$ cat config.mk
export PLATFORM = ihp-sg13g2
export DESIGN_NAME = inst_fetch_flat
export DESIGN_NICKNAME = d
export VERILOG_FILES = /design/src/rtl/inst_fetch_if.sv /design/src/rtl/inst_fetch.sv /design/src/flat_wrapper.sv
export SDC_FILE = /design/constraint.sdc
export NUM_CORES = 1
export LEC_CHECK = 0
export ABC_AREA = 1
export BUFFER_PORTS_ARGS = -buffer_cell sg13g2_buf_2
export CORE_MARGIN = 25
export CORE_UTILIZATION = 39
export DETAILED_ROUTE_END_ITERATION = 16
export PLACE_DENSITY = 0.65
export REMOVE_ABC_BUFFERS = 1
export SYNTH_ARGS = -nofsm -noshare
export SYNTH_HDL_FRONTEND = slang
export SYNTH_SLANG_ARGS = --single-unit
$ cat constraint.sdc
create_clock -name clk -period 2.25 [get_ports clk]
set_input_delay 0.1125 -clock clk [delete_from_list [all_inputs] [get_ports clk]]
set_output_delay 0.1125 -clock clk [all_outputs]
set_load 0.02 [all_outputs]
$ cat src/rtl/inst_fetch_if.sv
// Shared types and the instruction-memory request/response bus used by inst_fetch.
package inst_fetch_pkg;
  localparam int unsigned XLEN = 32;

  typedef enum logic [1:0] {
    PC_PLUS4 = 2'd0,
    JUMP     = 2'd1,
    TRAP     = 2'd2
  } nextPCType_e;
endpackage

interface inst_fetch_if;
  import inst_fetch_pkg::*;

  logic            req;
  logic [XLEN-1:0] addr;
  logic            rvalid;
  logic [XLEN-1:0] rdata;

  modport master (output req, output addr, input rvalid, input rdata);
  modport slave  (input req, input addr, output rvalid, output rdata);
endinterface

$ cat src/rtl/inst_fetch.sv
// Instruction fetch: one outstanding imem request, single-entry instruction buffer
// toward IF_ID, and redirect handling that drops stale responses.
module inst_fetch
  import inst_fetch_pkg::*;
#(
  parameter logic [XLEN-1:0] RESET_PC = 32'h0000_0000,
  parameter logic [XLEN-1:0] NOP_INST = 32'h0000_0013
) (
  input  logic             clk,
  input  logic             rst,
  input  logic             clk_en,
  input  nextPCType_e      pc_sel,
  input  logic [XLEN-1:0]  jump_addr,
  input  logic [XLEN-1:0]  trap_addr,
  input  logic             inst_rd_en,
  input  logic             if_id_clk_en,
  inst_fetch_if.master     imem,
  output logic             inst_ready,
  output logic [XLEN-1:0]  inst_out,
  output logic [XLEN-1:0]  pc_out
);

  typedef enum logic [1:0] {S_IDLE, S_WAIT, S_DROP, S_HOLD} state_e;

  state_e          state_q, state_d;
  logic [XLEN-1:0] pc_q, pc_d;
  logic [XLEN-1:0] pc_fetch_q, pc_fetch_d;
  logic [XLEN-1:0] inst_d, pc_out_d;
  logic            ready_d;
  logic            redirect;
  logic            issue;
  logic [XLEN-1:0] target;
  logic [XLEN-1:0] pc_aligned;

  assign pc_aligned = {pc_q[XLEN-1:2], 2'b00};

  // Redirect decode; targets are forced word-aligned.
  always_comb begin
    redirect = 1'b0;
    target   = pc_q;
    case (pc_sel)
      JUMP: begin
        redirect = 1'b1;
        target   = {jump_addr[XLEN-1:2], 2'b00};
      end
      TRAP: begin
        redirect = 1'b1;
        target   = {trap_addr[XLEN-1:2], 2'b00};
      end
      default: ;
    endcase
  end

  // Next-state and buffer update logic.
  always_comb begin
    state_d    = state_q;
    pc_d       = pc_q;
    pc_fetch_d = pc_fetch_q;
    ready_d    = inst_ready;
    inst_d     = inst_out;
    pc_out_d   = pc_out;
    issue      = inst_rd_en && !redirect &&
                 ((state_q == S_IDLE) || ((state_q == S_HOLD) && if_id_clk_en));

    case (state_q)
      S_IDLE: begin
        if (issue) state_d = S_WAIT;
      end
      S_WAIT: begin
        if (redirect) begin
          state_d = imem.rvalid ? S_IDLE : S_DROP;
        end else if (imem.rvalid) begin
          state_d  = S_HOLD;
          ready_d  = 1'b1;
          inst_d   = imem.rdata;
          pc_out_d = pc_fetch_q;
          pc_d     = pc_fetch_q + XLEN'(4);
        end
      end
      S_DROP: begin
        if (imem.rvalid) state_d = S_IDLE;
      end
      S_HOLD: begin
        if (redirect || if_id_clk_en) begin
          ready_d = 1'b0;
          inst_d  = NOP_INST;
          state_d = issue ? S_WAIT : S_IDLE;
        end
      end
      default: state_d = S_IDLE;
    endcase

    if (issue)    pc_fetch_d = pc_aligned;
    if (redirect) pc_d       = target;
  end

  assign imem.req  = clk_en && !rst && issue;
  assign imem.addr = pc_aligned;

  // State register; reset wins over clock enable.
  always_ff @(posedge clk) begin
    if (rst) begin
      state_q    <= S_IDLE;
      pc_q       <= RESET_PC;
      pc_fetch_q <= RESET_PC;
      inst_ready <= 1'b0;
      inst_out   <= NOP_INST;
      pc_out     <= '0;
    end else if (clk_en) begin
      state_q    <= state_d;
      pc_q       <= pc_d;
      pc_fetch_q <= pc_fetch_d;
      inst_ready <= ready_d;
      inst_out   <= inst_d;
      pc_out     <= pc_out_d;
    end
  end

endmodule

$ cat src/flat_wrapper.sv
// flat-port wrapper written by rule: the top's interface ports become plain ports
module inst_fetch_flat import inst_fetch_pkg::*;
#(
  parameter logic [XLEN-1:0] RESET_PC = 32'h0000_0000,
  parameter logic [XLEN-1:0] NOP_INST = 32'h0000_0013
)
  (clk, rst, clk_en, pc_sel, jump_addr, trap_addr, inst_rd_en, if_id_clk_en, inst_ready, inst_out, pc_out, imem_req, imem_addr, imem_rvalid, imem_rdata);
  inst_fetch_if imem_i ();
  input  logic clk;
  input  logic rst;
  input  logic clk_en;
  input  nextPCType_e pc_sel;
  input  logic [XLEN-1:0] jump_addr;
  input  logic [XLEN-1:0] trap_addr;
  input  logic inst_rd_en;
  input  logic if_id_clk_en;
  output logic inst_ready;
  output logic [XLEN-1:0] inst_out;
  output logic [XLEN-1:0] pc_out;
  output wire logic [$bits(imem_i.req)-1:0] imem_req;
  output wire logic [$bits(imem_i.addr)-1:0] imem_addr;
  input wire logic [$bits(imem_i.rvalid)-1:0] imem_rvalid;
  input wire logic [$bits(imem_i.rdata)-1:0] imem_rdata;
  assign imem_req = imem_i.req;
  assign imem_addr = imem_i.addr;
  assign imem_i.rvalid = imem_rvalid;
  assign imem_i.rdata = imem_rdata;
  inst_fetch #(.RESET_PC(RESET_PC), .NOP_INST(NOP_INST)) u_core (.clk(clk), .rst(rst), .clk_en(clk_en), .pc_sel(pc_sel), .jump_addr(jump_addr), .trap_addr(trap_addr), .inst_rd_en(inst_rd_en), .if_id_clk_en(if_id_clk_en), .imem(imem_i), .inst_ready(inst_ready), .inst_out(inst_out), .pc_out(pc_out));
endmodule
==> results of run 1 <==
==> registers in the layout, summed over array words and instances (netlist names) <==
name and cells:
u_core.inst_out 32, u_core.pc_fetch_q 30, u_core.pc_out 30, u_core.pc_q 30, u_core.state_q 2, u_core.inst_ready 1
==> worst min-delay path, stage by stage <==
cell,delay [ns]
buf_2,0.05
a221oi_1,0.07
a21oi_1,0.08
==> metrics by stage <==
step,hold WS (ns),worst slack (ns),util
2_1_floorplan,0.165,-2.67,-
3_3_place_gp,0.277,0.0399,0.507
3_5_place_dp,0.289,-0.0252,0.507
4_1_cts,0.000213,0.00753,0.616
5_1_grt,0.00282,-0.209,0.618
6_report,0.0133,-0.0215,0.618
==> where the power goes <==
part,internal [mW],switching (mW)
clock,2.11,0.856
combinational,0.246,0.303
sequential,3.16,0.0459
==> synthesized netlist by cell type <==
cell type,count,area [µm²]
a21oi_1,101,916
a21oi_2,1,14.5
a221oi_1,28,406
a22oi_1,31,336
buf_1,51,370
buf_4,2,29.0
dfrbpq_1,125,6120
inv_1,59,321
inv_2,1,7.26
nand2_1,44,319
nand2_2,2,21.8
nand2b_1,2,18.1
nand3_1,34,308
nand4_1,3,32.7
nor2_1,53,385
nor2b_1,1,9.07
nor3_1,1,9.07
nor3_2,6,98.0
nor4_1,1,10.9
o21ai_1,93,844
tiehi,1,7.26
tielo,1,7.26
==> area by class of cell <==
cell class | count | area [µm²] | area share
Sequential cell | 125 | 6130 | 0.372
Timing Repair Buffer | 370 | 3810 | 0.231
Clock buffer | 49 | 1500 | 0.0913
Inverter | 60 | 336 | 0.0204
Tie cell | 129 | 936 | 0.0568
Multi-Input combinational cell | 401 | 3750 | 0.227
Clock inverter | 3 | 16.3 | 0.000991
==> per-layer routing <==
metal | vias to the layer above | GRT usage | part of all wire
Metal1 | 3211 | - | -
Metal5 | - | 0 | 0
Metal2 | 2768 | 0.239 | 0.59
Metal4 | 0 | 0.00163 | 0.041
Metal3 | 163 | 0.115 | 0.37
==> final timing paths <==
check                                        end  slack, ns            startpoint
worst max register to register   u_core.pc_q[30]      -0.02  u_core.pc_fetch_q[3]
worst min register to register  u_core.pc_out[2]       0.29      u_core.pc_out[2]
worst min-delay path             u_core.pc_q[27]       0.01         jump_addr[27]
worst max-delay path             u_core.pc_q[30]      -0.02  u_core.pc_fetch_q[3]
==> repair_timing <==
action	4_1_cts	5_1_grt
setup endpoints to repair	4	39
endpoints found under the hold margin	56	0
pin swaps	0	3
hold buffers	78	0
setup buffers	15	4
resized for setup	2	10
==> kinds of logic (layout without fill, tap and decap cells) <==
logic type / count (synthesis) / count (layout) / share of synthesized area
AO/OA/AOI/OAI: 254 / 254 / 0.238
buffers and inverters: 113 / 482 / 0.0687
flip-flops: 125 / 125 / 0.578
other: 2 / 129 / 0.00137
AND/OR/NAND/NOR: 147 / 147 / 0.114
==> metrics.yaml, run 1 <==
start_kind: "flop"
die_width_um: 215
place_hpwl_um: 22300
yosysUniqueCellTypes: 22
io_buffer_count: 193
report.power.total_mw: 6.71
stdcell_area_mm2: 0.0165
worstPathRequired_ns: 2.49
drtIter0Drc: 313
dp_cells: 990
metal3_length_um: 11000
final_cells: 1137
wl_per_cell_um: 26.0
syn_area_per_cell_um2: 16.5
crit_path_top_delay_cell: "nand4_1"
vias_per_cell: 5.40
first_global_vias: 6211
fmax_mhz: 440
power_density_mw_per_mm2: 407
ctsLongestPathBuffers: 3
p_leak_nw: 764
clk_pin_slew_worst_paths_ns: 0.03
cts-root-buf: "buf_8"
fp.dieH_um: 215
seq_area_frac_synth: 0.578
die-area_mm2: 0.0462
cts_tree: "done"
rr_worst_depth: 19
placed_area_mm2: 0.0135
grt.overflow.total: 0
drv_fanout: 1
ys_seq_elements: 125
status: "finished with violations"
grt_use_total: 0.0853
grt_pass1_wl_um: 44000
antenna_found_initial: 0
rsz0062_at_grt: "yes"
cp_common_cell: "nor3_2"
path_max_fanout: 3
metal2_length_um: 17300
cts-htree-levels: 5
final_common_cell: "buf_2"
cts_buffers: 49
skew_ns: 0.00585
gp_congestion: 0.549
worstPathArrival_ns: 2.52
fin_crit_sh: 1.01
fin_crit_ns: 2.27
max_stage_delay_ns: 0.19
layout_setup_ws_ns: -0.0215
violations: "max-fanout violations, negative setup slack"
maxCapViolCount: 0
drt_first_pass_iters: 4
cp.depth: 19
timing.final.hold_violations: 0
num-nets-final: 1240
grt_start_max_net_pins: 17
vdd_drop_max_mv: 8.83
layout-drive-gt1-share: 0.242
postSynthCellCount: 641
num_vias: 6142
antenna_cells: 0
hp-class: "input port to flop"
num_tap_cells: 0
numClockSinks: 125
syn_to_final_growth_pct: 55.5
drt_wl_total_um: 29500
critPathTopFamily: "simple AND/OR/NAND/NOR gates"
start_util: 0.397
worstPathCellList: "nand2_2 -> nor3_2 -> nand4_1 -> nor3_2 -> nand4_1 -> nor3_2 -> buf_1 -> nand4_1 -> buf_2 -> nor3_2 -> nand3_1 -> nor3_2 -> nand3_1 -> buf_4 -> nor3_2 -> inv_1 -> nand2_1 -> nand3_1 -> a21oi_2"
endpoint_kind: "flop"
dr_wl_metal4_um: 1200
ant_nets: 0
drv_slew: 0
final_cell_mix: "buf_2 (202), tiehi (125), dfrbpq_1 (123), a21oi_1 (101), o21ai_1 (93)"
tns_ns: -0.0387
nFillCells: 1381
core_area_mm2: 0.0267
crit_buf_inv: 4
yosysWarningCount: 1
criticalPathCategory: "flop to flop"
min_path_cells: 3
worst_pin_slew_ns: 0.340
netlist_area_mm2: 0.0106
slew_headroom: 0.864
clk_latency_ns: 0.37
drc: 0
ios: 202
row_count: 43
setup_viol: 3
Power figures use the tool's default switching activity.
==> run 2, diff against run 1 <==
--- a/config.mk
+++ b/config.mk
@@ -5,12 +5,12 @@
 export SDC_FILE = /design/constraint.sdc
 export NUM_CORES = 1
 export LEC_CHECK = 0
-export ABC_AREA = 1
+export ABC_AREA = 0
 export BUFFER_PORTS_ARGS = -buffer_cell sg13g2_buf_2
 export CORE_MARGIN = 25
 export CORE_UTILIZATION = 39
 export DETAILED_ROUTE_END_ITERATION = 16
-export PLACE_DENSITY = 0.65
+export PLACE_DENSITY = 0.63
 export REMOVE_ABC_BUFFERS = 1
 export SYNTH_ARGS = -nofsm -noshare
 export SYNTH_HDL_FRONTEND = slang
==> metrics.yaml, run 2 <==
fmax_mhz: 575  # was 440 MHz
die_width_um: 223  # was 215 µm
setup_viol: 0  # was 3
grt_pass1_wl_um: 46700  # was 44,000 µm
synth_commonest_cells: "nand2_1 (176), dfrbpq_1 (125), a21oi_1 (95)"  # was dfrbpq_1 (125), a21oi_1 (101), o21ai_1 (93)
final_common_cell: "buf_2"  # unchanged
seq_area_frac_synth: 0.522  # was 0.578
ctsLongestPathBuffers: 3  # unchanged
final_cells: 1168  # was 1,137
drtIter0Drc: 326  # was 313
gp_congestion: 0.524  # was 0.549
drt_wl_total_um: 31100  # was 29,500 µm
grt_use_total: 0.0820  # was 0.0853
post_cts_resized: 0  # was 2
ys_seq_elements: 125  # unchanged
use_metal3: 0.124  # was 0.115
cp_common_cell: "buf_1"  # was nor3_2
drv_slew: 0  # unchanged
dp_cells: 1062  # was 990
worstPathCellList: "buf_1 -> nand3_1 -> o21ai_1 -> nand4_1 -> buf_1 -> buf_1 -> nor2_1 -> buf_2"  # was nand2_2 -> nor3_2 -> nand4_1 -> nor3_2 -> nand4_1 -> nor3_2 -> buf_1 -> nand4_1 -> buf_2 -> nor3_2 -> nand3_1 -> nor3_2 -> nand3_1 -> buf_4 -> nor3_2 -> inv_1 -> nand2_1 -> nand3_1 -> a21oi_2
metal2_usage: 0.211  # was 0.239
grt_util_metal4: 0.00172  # was 0.00163
yosysMostFrequentCell: "nand2_1"  # was dfrbpq_1
crit_path_top_delay_cell: "dfrbpq_1"  # was nand4_1
worst_pin_slew_ns: 0.511  # was 0.340 ns
finish.utilization: 0.564  # was 0.618
vdd_drop_max_mv: 6.57  # was 8.83 mV
maxCapViolCount: 0  # unchanged
slew_headroom: 0.796  # was 0.864
syn_to_final_growth_pct: 41.3  # was 55.5%
num_tap_cells: 0  # unchanged
clk_pin_slew_worst_paths_ns: 0.02  # was 0.03 ns
yosysUniqueCellTypes: 34  # was 22
fp.dieH_um: 223  # was 215 µm
cts-root-buf: "buf_8"  # unchanged
num-nets-final: 1271  # was 1,240
row_count: 45  # was 43
layout-drive-gt1-share: 0.217  # was 0.242
drt_first_pass_iters: 4  # unchanged
num_vias: 6238  # was 6,142
yosysTopAreaCellShare: 0.522  # was 0.578
drv_fanout: 1  # unchanged
p_leak_nw: 903  # was 764 nW
endpoint_kind: "output pin"  # was flop
drc: 0  # unchanged
largest_register_ff_count: 32  # unchanged
path_max_fanout: 8  # was 3
power_density_mw_per_mm2: 392  # was 407 mW/mm²
worstPathArrival_ns: 1.63  # was 2.52 ns
stdcell_area_mm2: 0.0166  # was 0.0165 mm²
wl_per_cell_um: 26.7  # was 26.0 µm
fin_crit_sh: 0.773  # was 1.01
cts_hold_buf: 54  # was 78
final_cell_mix: "buf_2 (200), nand2_1 (176), dfrbpq_1 (125), tiehi (125), a21oi_1 (95)"  # was buf_2 (202), tiehi (125), dfrbpq_1 (123), a21oi_1 (101), o21ai_1 (93)
cts_setup_buffers: 0  # was 15
max_stage_delay_ns: 0.18  # was 0.19 ns
core_area_mm2: 0.0294  # was 0.0267 mm²
start_util: 0.399  # was 0.397
timing.final.hold_violations: 0  # unchanged
tns_ns: 0  # was -0.0387 ns
metal2_length_um: 17500  # was 17,300 µm
postSynthCellCount: 746  # was 641
dr_wl_metal4_um: 532  # was 1200 µm
violations: "max-fanout violations"  # was max-fanout violations, negative setup slack
placed_area_mm2: 0.0142  # was 0.0135 mm²
antenna_found_initial: 0  # unchanged
crit_buf_inv: 4  # unchanged
criticalPathCategory: "flop to output pin"  # was flop to flop
layout_setup_ws_ns: 0.510  # was -0.0215 ns
cts_tree: "done"  # unchanged
status: "finished with violations"  # unchanged
die-area_mm2: 0.0499  # was 0.0462 mm²
vias_per_cell: 5.34  # was 5.40
grt.overflow.total: 0  # unchanged
hp-class: "input port to flop"  # unchanged
yosys-top-cells-area: "dfrbpq_1 (52%), nand2_1 (11%), a21oi_1 (7.3%), o21ai_1 (5.5%), buf_1 (3.0%)"  # was dfrbpq_1 (58%), a21oi_1 (8.6%), o21ai_1 (8.0%), a221oi_1 (3.8%), nor2_1 (3.6%)
yosysWarningCount: 1  # unchanged
rsz0062_at_grt: "no"  # was yes
fin_crit_ns: 1.74  # was 2.27 ns
synth.largest_area_cell: "dfrbpq_1"  # unchanged
skew_ns: 0.00394  # was 0.00585 ns
metal3_length_um: 13100  # was 11,000 µm
ant_nets: 0  # unchanged
place_hpwl_um: 24600  # was 22,300 µm
grt_start_max_net_pins: 17  # unchanged
numClockSinks: 125  # unchanged
critPathTopFamily: "buffers and inverters"  # was simple AND/OR/NAND/NOR gates
regMostFlops: "u_core.inst_out"  # unchanged
start_kind: "flop"  # unchanged
cts-htree-levels: 5  # unchanged
cts_buffers: 49  # unchanged
grt-busiest-layer: "Metal2"  # unchanged
worstPathRequired_ns: 2.14  # was 2.49 ns
synthFlopType: "dfrbpq_1"  # unchanged
io_buffer_count: 193  # unchanged
clk_latency_ns: 0.37  # about the same
first_global_vias: 6457  # was 6,211
syn_area_per_cell_um2: 15.7  # was 16.5 µm²
antenna_cells: 0  # unchanged
pre_cts_slack_ns: 0.613  # was -0.0252 ns
netlist_area_mm2: 0.0117  # was 0.0106 mm²
ios: 202  # unchanged
run 2: cells by family (layout without fill, tap and decap cells):
logic type / count (synthesis) / in the layout / synth area share
AND/OR/NAND/NOR: 261 / 261 / 0.182
flip-flops: 125 / 125 / 0.522
XOR/XNOR: 23 / 23 / 0.0285
AO/OA/AOI/OAI: 208 / 208 / 0.175
other: 2 / 129 / 0.00124
multiplexers: 2 / 2 / 0.00309
buffers and inverters: 125 / 420 / 0.0885
run 2: final cells by class:
cell class / instances / area (µm²)
clock buffer: 49 / 1500
clock inverter: 3 / 16.3
fill: 1659 / 12800
inverter: 51 / 278
multi-input combinational: 494 / 4550
sequential: 125 / 6120
tie: 129 / 936
timing repair buffer: 317 / 3160
run 2: worst paths after layout:
check | startpoint | endpoint | slack (ns) | cells after the start
setup / recovery | u_core.state_q[0] | imem_req | 0.51 | 8
hold / removal | trap_addr[11] | u_core.pc_q[11] | 0.02 | 3
hold reg to reg | u_core.inst_out[16] | u_core.inst_out[16] | 0.29 | 2
setup reg to reg | u_core.state_q[1] | u_core.pc_q[9] | 0.53 | 8
run 2: report_power, final:
group | switching, mW | internal (mW) | total (mW)
Sequential | 0.0334 | 3.08 | 3.12
Combinational | 0.243 | 0.190 | 0.433
Clock | 0.842 | 2.11 | 2.95
run 2: per-stage QoR:
stage	total power, mW	hold WS [ns]
final	6.50	0.0212
after global placement	3.50	0.273
after global routing	6.70	0.00450
after detailed placement	3.51	0.277
after CTS	6.53	0.0000939
after floorplan	3.30	0.165
run 2: routing by layer:
metal   up-vias  part of all wire
Metal5        -                 0
Metal4        0             0.017
Metal3      104              0.42
Metal2     2813              0.56
Metal1     3321                 -
run 2: worst min-delay path, stage by stage:
cell	delay (ns)
buf_2	0.05
a221oi_1	0.08
a21oi_1	0.08
